`src/rtl/countdown_timer_pkg.sv`:
```
// Shared types and defaults for the countdown timer.
// States, default count width and default clamp value.
package countdown_timer_pkg;

  localparam int CDT_DATA_WIDTH = 16;
  localparam int CDT_MAX        = 99;

  typedef enum logic [1:0] {
    IDLE  = 2'd0,
    RUN   = 2'd1,
    PAUSE = 2'd2,
    DONE  = 2'd3
  } cdt_state_t;

endpackage

```
`src/rtl/countdown_timer_rise_detect.sv`:
```
// One-flop rising-edge detector with synchronous active-low clear.
// Ports: clk, reset (active-low), sig in, rise out (sig & ~previous sig).
module rise_detect (
  input  logic clk,
  input  logic reset,
  input  logic sig,
  output logic rise
);

  logic sig_z;

  always_ff @(posedge clk) begin
    if (!reset) sig_z <= 1'b0;
    else        sig_z <= sig;
  end

  assign rise = sig & ~sig_z;

endmodule

```
`src/rtl/countdown_timer.sv`:
```
// Programmable down-counter with load/start/stop and a one-cycle expired pulse.
// Ports: clk, reset (sync active-low), load, load_value, start, stop -> count,
// running, expired. Define COUNTDOWN_TIMER_AUTORELOAD_EN for periodic reload.
module countdown_timer
  import countdown_timer_pkg::*;
#(
  parameter int DATA_WIDTH = CDT_DATA_WIDTH,
  parameter int MAX        = CDT_MAX
) (
  input  logic                  clk,
  input  logic                  reset,
  input  logic                  load,
  input  logic [DATA_WIDTH-1:0] load_value,
  input  logic                  start,
  input  logic                  stop,
  output logic [DATA_WIDTH-1:0] count,
  output logic                  running,
  output logic                  expired
);

  cdt_state_t            state, state_n;
  logic [DATA_WIDTH-1:0] reload, reload_n;
  logic [DATA_WIDTH-1:0] count_n, clamped;
  logic                  expired_n;
  logic                  start_rise, stop_rise;
  logic                  tick;

  rise_detect u_start_rd (
    .clk   (clk),
    .reset (reset),
    .sig   (start),
    .rise  (start_rise)
  );

  rise_detect u_stop_rd (
    .clk   (clk),
    .reset (reset),
    .sig   (stop),
    .rise  (stop_rise)
  );

  assign clamped = (load_value > DATA_WIDTH'(MAX))
                 ? DATA_WIDTH'(MAX) : load_value;

  always_ff @(posedge clk) begin
    if (!reset) begin
      state   <= IDLE;
      count   <= '0;
      reload  <= '0;
      expired <= 1'b0;
    end else begin
      state   <= state_n;
      count   <= count_n;
      reload  <= reload_n;
      expired <= expired_n;
    end
  end

  // tick: this edge consumes one count (running, or a start that
  // resumes from IDLE/PAUSE with something left to count).
  always_comb begin
    state_n   = state;
    count_n   = count;
    reload_n  = reload;
    expired_n = 1'b0;
    tick      = 1'b0;
    if (load) begin
      state_n  = IDLE;
      count_n  = clamped;
      reload_n = clamped;
    end else if (stop_rise) begin
      if (state == RUN) state_n = PAUSE;
    end else if (state == RUN) begin
      tick = 1'b1;
    end else if (start_rise && count != '0 &&
                 (state == IDLE || state == PAUSE)) begin
      tick = 1'b1;
    end
    if (tick) begin
      state_n = RUN;
      if (count == DATA_WIDTH'(1)) begin
        expired_n = 1'b1;
`ifdef COUNTDOWN_TIMER_AUTORELOAD_EN
        count_n   = reload;
`else
        count_n   = '0;
        state_n   = DONE;
`endif
      end else begin
        count_n = count - DATA_WIDTH'(1);
      end
    end
  end

  assign running = (state == RUN);

endmodule

```
`config.mk`:
```
export PLATFORM = ihp-sg13g2
export DESIGN_NAME = countdown_timer
export DESIGN_NICKNAME = d
export VERILOG_FILES = /design/src/rtl/countdown_timer_pkg.sv /design/src/rtl/countdown_timer_rise_detect.sv /design/src/rtl/countdown_timer.sv
export SDC_FILE = /design/constraint.sdc
export NUM_CORES = 1
export LEC_CHECK = 0
export ABC_AREA = 1
export BUFFER_PORTS_ARGS = -buffer_cell sg13g2_buf_1
export CAP_MARGIN = 10
export CORE_MARGIN = 20
export CORE_UTILIZATION = 54
export DETAILED_ROUTE_END_ITERATION = 8
export MAX_ROUTING_LAYER = Metal4
export PLACE_DENSITY = 0.83
export SYNTH_ARGS = -nofsm -noshare
export SYNTH_HDL_FRONTEND = slang
export SYNTH_SLANG_ARGS = --single-unit
export TNS_END_PERCENT = 10
```
`constraint.sdc`:
```
create_clock -name clk -period 1.8 [get_ports clk]
set_input_delay 0.27 -clock clk [delete_from_list [all_inputs] [get_ports clk]]
set_output_delay 0.27 -clock clk [all_outputs]
set_load 0.005 [all_outputs]
```
==> results of run 1 <==
==> kinds of logic after synthesis <==
| group | Yosys count | share of synthesized area, % |
|---|---|---|
| other | 1 | 0.299 |
| buffers and inverters | 27 | 7.70 |
| and+or+nand+nor | 105 | 36.0 |
| AOI/OAI and AO/OA | 25 | 9.42 |
| DFF | 21 | 42.4 |
| xor gates and xnor gates | 7 | 4.19 |
==> power breakdown <==
group          internal, uW  switching (uW)  total (uW)
Clock                  60.6             103         164
Sequential              650            12.8         662
Combinational          54.5            85.4         140
Total                   765             201         966
==> flip-flops by register name, summed over array words and instances (netlist names) <==
signal and count:
u_stop_rd.sig_z 1, state 2, count 16, u_start_rd.sig_z 1, expired 1
==> worst max-delay path by stage <==
| stage | endpoint | slack (ns) | depth (start not counted) |
|---|---|---|---|
| floorplan | count[2] | 0.53 | 11 |
| global placement | count[7] | 0.35 | 12 |
| detailed placement | count[13] | 0.29 | 12 |
| CTS | count[15] | 0.26 | 12 |
| global route | count[15] | 0.03 | 12 |
| finish | count[15] | 0.25 | 12 |
==> layer usage <==
layer	vias to the layer above	GRT usage, %
Metal5	-	-
Metal4	0	0
Metal3	12	9.34
Metal2	512	15.6
Metal1	720	-
==> critical path, delay by kind of cell (launching register included) <==
family	cells	cell delay, ns
simple gates	9	0.93
flops	1	0.23
buf+inv	2	0.19
compound gates	1	0.07
==> per-stage QoR <==
| stage | hold WS, ns | area [um^2] | cells | power [uW] | util (%) |
|---|---|---|---|---|---|
| 6_report | 0.218 | 2910 | 255 | 966 | 67.8 |
| 5_1_grt | 0.209 | 2910 | 255 | 1010 | 67.8 |
| 4_1_cts | 0.211 | 2910 | 255 | 971 | 67.8 |
| 3_5_place_dp | 0.307 | 2850 | 247 | 813 | 66.4 |
| 3_3_place_gp | 0.300 | 2850 | 247 | 811 | 66.4 |
| 2_1_floorplan | 0.295 | 2570 | 206 | 772 | - |
==> area by class of cell <==
class                   count  area [um^2]  share of cell area (%)
multi-input cells         137         1200                    41.4
flip-flops and latches     21         1030                    35.4
clock buffers               5         45.4                    1.56
repair buffers             44          319                    11.0
clock inverters             3         16.3                   0.561
inverters                  24          142                    4.87
tie cells                  21          152                    5.24
==> synthesized netlist by cell type (all sizes together) <==
cell / count
nand3b: 3
nor4: 1
nor2: 28
and2: 1
dfrbpq: 21
xor2: 3
nor3: 6
tiehi: 1
buf: 3
a21oi: 16
a22oi: 1
o21ai: 8
nand3: 10
nand4: 2
nor2b: 10
nand2: 42
nand2b: 2
xnor2: 4
inv: 24
==> run metrics, run 1 <==
initial antenna violation count 0; P_leak 0.0958 uW; Crit Path Max Fanout 8; drt initial violations 90; R2R cell count 12; Synth-to-Final Area Change 19.8%; crit-path max cell delay 0.23 ns; CTS root buf buf_2; cell seen most often among critical-path stages nand2_2; sequential area share after synthesis 42.4%; VDD IR-drop max 0.00310 V; Pwr per Cell Area 332 nW/um^2; CP Capture Type flop; max-slew violation count 0; Hold Path Class in2reg; CP startpoint count[0]; hpwl dp 3690 um; # IOs 39; core area 4290 um^2; Inserted Clock Buffers 5; Top Layer Used Metal4; fin nets 275; status completed; Yosys top cell by area dfrbpq_1; hold_sp start; Crit Reg-Reg Endpoint count[15]; hold_buf cts 0; max frequency 647 MHz; # fillers 233; wl on Metal2 2650 um; DR WL Metal3 1840 um; CP Data Required Time 1.86 ns; Wirelength per Cell 17.8 um; Buffers on Ports 38; vias in the first global route 1275; fin worst setup slack 0.254 ns; critical path type reg2reg; global-route wire length before repair 7410 um; CTS tree built; initial cell density of the core 56.6%; Remaining DRCs 0; Total Routed Length 4550 um; Netlist cell types 25; Crit Reg-Reg Startpoint count[0]; Synth Register Bits 21; final hold violations 0; Mapped Cells 186; largest net degree at the start of global routing 9; cts repair resizes 0; CP max-delay cell dfrbpq_1; antenna cell count 0; most common cell after layout, fill and taps aside buf_1; full die area 11500 um^2; Final TNS setup 0 ns; fin crit share 85.9%; layout cell share with drive strength beyond 1 5.88%; routed vias/inst 4.88; worst-case clock buffer depth 2; Worst-Margin Slew 0.216 ns; Hold Path End u_start_rd.sig_z; synth warn 1; GPL Wtd Cong 0.620; die height 107 um; Metal4 routed WL 64 um; post-synth top area share 42.4%; tap cells 0; post-CTS setup buffers 0; clk sinks 21; CTS H-tree depth 2; synthesized area per cell 13.1 um^2; final setup violation count 0; GRT Total Usage 8.41%; hold depth 3; DP Worst Slack 0.291 ns; max-cap viol count 0; Final ANT Viol Nets 0; Rows 17; min Tclk post-route 1.55 ns; grt total ovfl 0; Clock Skews 0.00776 ns; internal reg-to-reg setup slack 0.25 ns; clock transition at the registers of the reported paths 0.07 ns; 1st-pass router iterations 4; startpoint types flop; crit path DAT 1.61 ns; Skew-Pair Late Insertion Delay 0.19 ns; most frequent cells in the layout buf_1, nand2_1, nor2_1, inv_1; die width 107 um; top cells by area, synth dfrbpq_1, nand2_1, nor2_1; Mapped Area 2430 um^2; max-fanout violation count 0; routed vias 1244; CP Cell Sequence nor2_2 > nand2_2 > nor3_2 > nand4_1 > nand2_1 > nand2_2 > nand2_2 > nand2_2 > inv_4 > buf_1 > nand2_1 > a21oi_1; Slew headroom 91.4%; RSZ-0062 raised after global routing no
Power figures use the tool's default switching activity.
==> inputs of run 2 (changes only) <==
Settings changed: CORE_UTILIZATION 54 to 55, CTS_BUF_LIST set to sg13g2_buf_4 sg13g2_buf_8, PLACE_DENSITY 0.83 to 0.84.
==> run 2 against run 1 <==
Against the previous run:
- power is 5.4% higher
- global-route usage is 0.080 points higher
- first-iteration DRC count is 29% lower
- critical endpoint is now count[11]
- hold slack better by 0.014 ns
- clock power is 29% higher
- die area is 1.1% lower
- wire length is 0.70% lower
- highest routed layer unchanged
- clock skew is 0.0053 ns lower
- core utilization is 5.6 points higher
- worst setup slack worse by 0.056 ns
- combinational power hardly changed
==> run metrics, run 2 (same netlist as run 1, synthesis figures left out) <==
grt total ovfl 0; post-CTS setup buffers 0; full die area 11300 um^2; startpoint types flop; drt initial violations 64; hold_buf cts 0; fin worst setup slack 0.198 ns; max reg flops 16; largest net degree at the start of global routing 9; Slew headroom 91.5%; Regs by FF count count: 16 flops, state: 2 flops; # fillers 216; vias in the first global route 1294; antenna cell count 0; DP Worst Slack 0.224 ns; routed vias/inst 4.85; most frequent cells in the layout buf_1, nand2_1, nor2_1, inv_1; clk sinks 21; max frequency 624 MHz; Inserted Clock Buffers 5; Remaining DRCs 0; critical path type reg2reg; most common cell after layout, fill and taps aside buf_1; min Tclk post-route 1.60 ns; CP Capture Type flop; Reg area 1030 um^2; final hold violations 0; initial cell density of the core 60.6%; Skew-Pair Late Insertion Delay 0.19 ns; CTS root buf buf_4; # IOs 39; Worst-Margin Slew 0.213 ns; Reg with most FFs count; Buffers on Ports 38; core area 4010 um^2; final setup violation count 0; die width 106 um; Total Routed Length 4510 um; max-cap viol count 0; GPL Wtd Cong 0.603; status completed; CTS H-tree depth 2; hpwl dp 3740 um; VDD IR-drop max 0.00450 V; GRT Total Usage 8.49%; Clock Skews 0.00249 ns; die height 106 um; tap cells 0; Crit Path Max Fanout 8; P_leak 0.0754 uW; fin crit share 89.0%; Wirelength per Cell 17.6 um; fin nets 276; max-slew violation count 0; 1st-pass router iterations 4; Rows 16; clock transition at the registers of the reported paths 0.04 ns; CP Data Required Time 1.86 ns; global-route wire length before repair 7520 um; multi-input combinational cell area 1200 um^2; initial antenna violation count 0; RSZ-0062 raised after global routing no; CTS tree built; routed vias 1242; Pwr per Cell Area 346 nW/um^2; max-fanout violation count 0; Final TNS setup 0 ns; hold depth 3; crit path DAT 1.66 ns; worst-case clock buffer depth 2; layout cell share with drive strength beyond 1 5.86%; Synth-to-Final Area Change 21.2%; Hold Path Class in2reg; R2R cell count 12; cts repair resizes 0; Final ANT Viol Nets 0
run 2: changes by cell type in the layout (fill, tap and decap cells not counted), sizes merged:
cell / change
buf: +1
run 2: worst max-delay path, stage by stage, from the launching register on:
cell	delay, ns
dfrbpq_1	0.22
nor2_2	0.10
nand2_2	0.12
nor3_2	0.18
nand4_1	0.16
nand2_1	0.07
nand2_2	0.05
nand2_2	0.08
nand2_2	0.13
inv_4	0.04
buf_1	0.16
nand2_1	0.08
a21oi_1	0.07
run 2: area by class of cell:
class	instances	area share [%]
multi-input combinational	137	40.9
clock buffer	5	2.47
inverter	24	4.81
sequential	21	35.0
timing repair buffer	45	11.1
clock inverter	3	0.555
tie	21	5.18
run 2: power breakdown:
part	internal (uW)	total [uW]	switching (uW)
clock	107	211	104
combinational	54.9	141	85.9
sequential	654	667	12.7
run 2: stage by stage:
| stage | total power (uW) | hold WS, ns | instances | utilization, % | cell area, um^2 |
|---|---|---|---|---|---|
| 6_report | 1020 | 0.232 | 256 | 73.5 | 2940 |
| 5_1_grt | 1070 | 0.234 | 256 | 73.5 | 2940 |
| 4_1_cts | 1030 | 0.226 | 256 | 73.5 | 2940 |
| 3_5_place_dp | 814 | 0.310 | 248 | 71.2 | 2850 |
| 3_3_place_gp | 811 | 0.303 | 248 | 71.2 | 2850 |
| 2_1_floorplan | 772 | 0.295 | 206 | - | 2570 |
run 2: final timing paths:
check             from               to  slack [ns]
max reg2reg   count[1]        count[11]        0.20
min               stop  u_stop_rd.sig_z        0.23
max           count[1]        count[11]        0.20
min reg2reg  count[11]        count[11]        0.32
run 2: layer usage:
| layer | part of all wire [%] | wire length [um] | track usage, % | vias to the layer above |
|---|---|---|---|---|
| Metal1 | - | - | - | 725 |
| Metal2 | 58 | 2610 | 16.2 | 506 |
| Metal3 | 40 | 1830 | 9.08 | 11 |
| Metal4 | 1.7 | 78 | 0 | 0 |
| Metal5 | 0 | 0 | - | - |
==> inputs of run 3 (changes only) <==
Settings changed: CORE_MARGIN 20 to not set, GPL_TIMING_DRIVEN set to 0.
==> run 3 against run 2 <==
Against the previous run:
- register-to-register slack got worse by 0.04 ns
- fmax is 2.6% lower
- global-route usage grew 0.79 points
- core utilization shrank 2.4 points
- sequential share of layout area down 0.64 points
- critical path type unchanged
- critical path depth unchanged
- combinational power up 8%
==> run metrics, run 3 (same netlist as run 1, synthesis figures left out) <==
most frequent cells in the layout buf_1, nand2_1, nor2_1, inv_1, tiehi; Remaining DRCs 0; Wirelength per Cell 18.5 um; Internal 824 uW; clock transition at the registers of the reported paths 0.05 ns; GPL Wtd Cong 0.592; Final TNS setup 0 ns; Worst-Margin Slew 0.221 ns; tap cells 0; max-fanout violation count 0; CTS tree built; antenna cell count 0; Synth-to-Final Area Change 23.7%; die height 101 um; CP Capture Type flop; largest net degree at the start of global routing 9; RSZ-0062 raised after global routing no; Comb pwr share 14.7%; Crit Path Max Fanout 8; Clock Skews 0.00580 ns; hold_ws 0.230 ns; Rows 17; die width 101 um; vias in the first global route 1282; Metal4 usage 0%; GRT Metal2 Usage 18.5%; max reg flops 16; busiest grt layer Metal2; layout cell share with drive strength beyond 1 8.08%; critical path type reg2reg; hold_buf cts 0; clock share of power 20.6%; sequential fraction of design power 64.7%; crit path DAT 1.71 ns; CP Data Required Time 1.87 ns; Total Routed Length 4810 um; Pwr per Cell Area 344 nW/um^2; final instance area 3000 um^2; non-filler cells in the finished layout 260; fin nets 280; switching share of power 20.2%; final setup violation count 0; Skew-Pair Late Insertion Delay 0.19 ns; max-slew violation count 0; Slew headroom 91.2%; CTS H-tree depth 2; routed vias/inst 5.03; max frequency 608 MHz; fin crit share 91.3%; GRT Total Usage 9.28%; worst-case clock buffer depth 2; clk sinks 21; final hold violations 0; Reg with most FFs count; Final ANT Viol Nets 0; # IOs 39; grt total ovfl 0; hpwl dp 3870 um; placed cells 249; global-route wire length before repair 7790 um; Inserted Clock Buffers 5; Buffers on Ports 38; initial antenna violation count 0; core area 4230 um^2; min Tclk post-route 1.64 ns; DP Area 2880 um^2; max-cap viol count 0; VDD IR-drop max 0.00395 V; CTS root buf buf_4; 1st-pass router iterations 4; Regs by FF count count: 16 flops, state: 2 flops; Metal3 Use GR 9.36%; startpoint types flop; routed vias 1309; most common cell after layout, fill and taps aside buf_1; initial cell density of the core 57.4%; P_leak 0.0863 uW; drt initial violations 80; status completed; NetSw 208 uW; # fillers 233; full die area 10300 um^2; Hold Path Class in2reg
[run 3: cell types whose count changed in the layout (fill, tap and decap cells not counted), sizes merged]
cell,change
buf,+4
[run 3: per-layer routing]
layer   wire, um  part of all wire (%)  up-vias
Metal1         -                     -      735
Metal2      2710                    56      537
Metal3      1900                    39       37
Metal4       207                   4.3        0
Metal5         0                     0        -
[run 3: layout make-up]
| type | count | area [um^2] | share of cell area, % |
|---|---|---|---|
| clock buffer | 5 | 72.6 | 2.42 |
| sequential | 21 | 1030 | 34.3 |
| timing repair buffer | 46 | 339 | 11.3 |
| inverter | 24 | 142 | 4.71 |
| buffer | 3 | 45.4 | 1.51 |
| clock inverter | 3 | 16.3 | 0.544 |
| multi-input combinational | 137 | 1200 | 40.1 |
| tie | 21 | 152 | 5.08 |
[run 3: final timing paths]
path | cells past startpoint | start | to | slack (ns)
hold reg to reg | 2 | count[15] | count[15] | 0.31
hold / removal | 3 | start | u_start_rd.sig_z | 0.23
setup / recovery | 12 | count[0] | count[4] | 0.16
setup reg to reg | 12 | count[0] | count[4] | 0.16
[run 3: timing repair]
action	CTS	global route
gates resized for setup	0	4
setup buffers	0	3
endpoints found under the setup margin	0	15
[run 3: power groups by stage]
stage	clock network (uW)	registers, uW	logic (uW)
after floorplan	0	673	99.5
after global placement	0	674	138
after detailed placement	0	675	145
after CTS	220	667	145
after global routing	238	669	171
final	213	668	152
[run 3: worst max-delay path, cell delays in order, from the launching register on]
cell and delay [ns]:
dfrbpq_1 0.21, nor2_2 0.11, nand2_2 0.12, nor3_2 0.14
nand4_1 0.19, nand2_1 0.08, nand2_2 0.05, nand2_2 0.11
buf_8 0.11, buf_2 0.12, nand3b_1 0.12, nor2b_1 0.10
nor2b_1 0.06
[run 3: metrics by stage]
step                worst slack (ns)  power [uW]  util [%]
finish                         0.156        1030      71.1
global route                  0.0180        1080      71.1
CTS                           0.0441        1030      70.4
detailed placement            0.0905         819      68.3
global placement               0.268         812      67.4
floorplan                      0.534         772         -
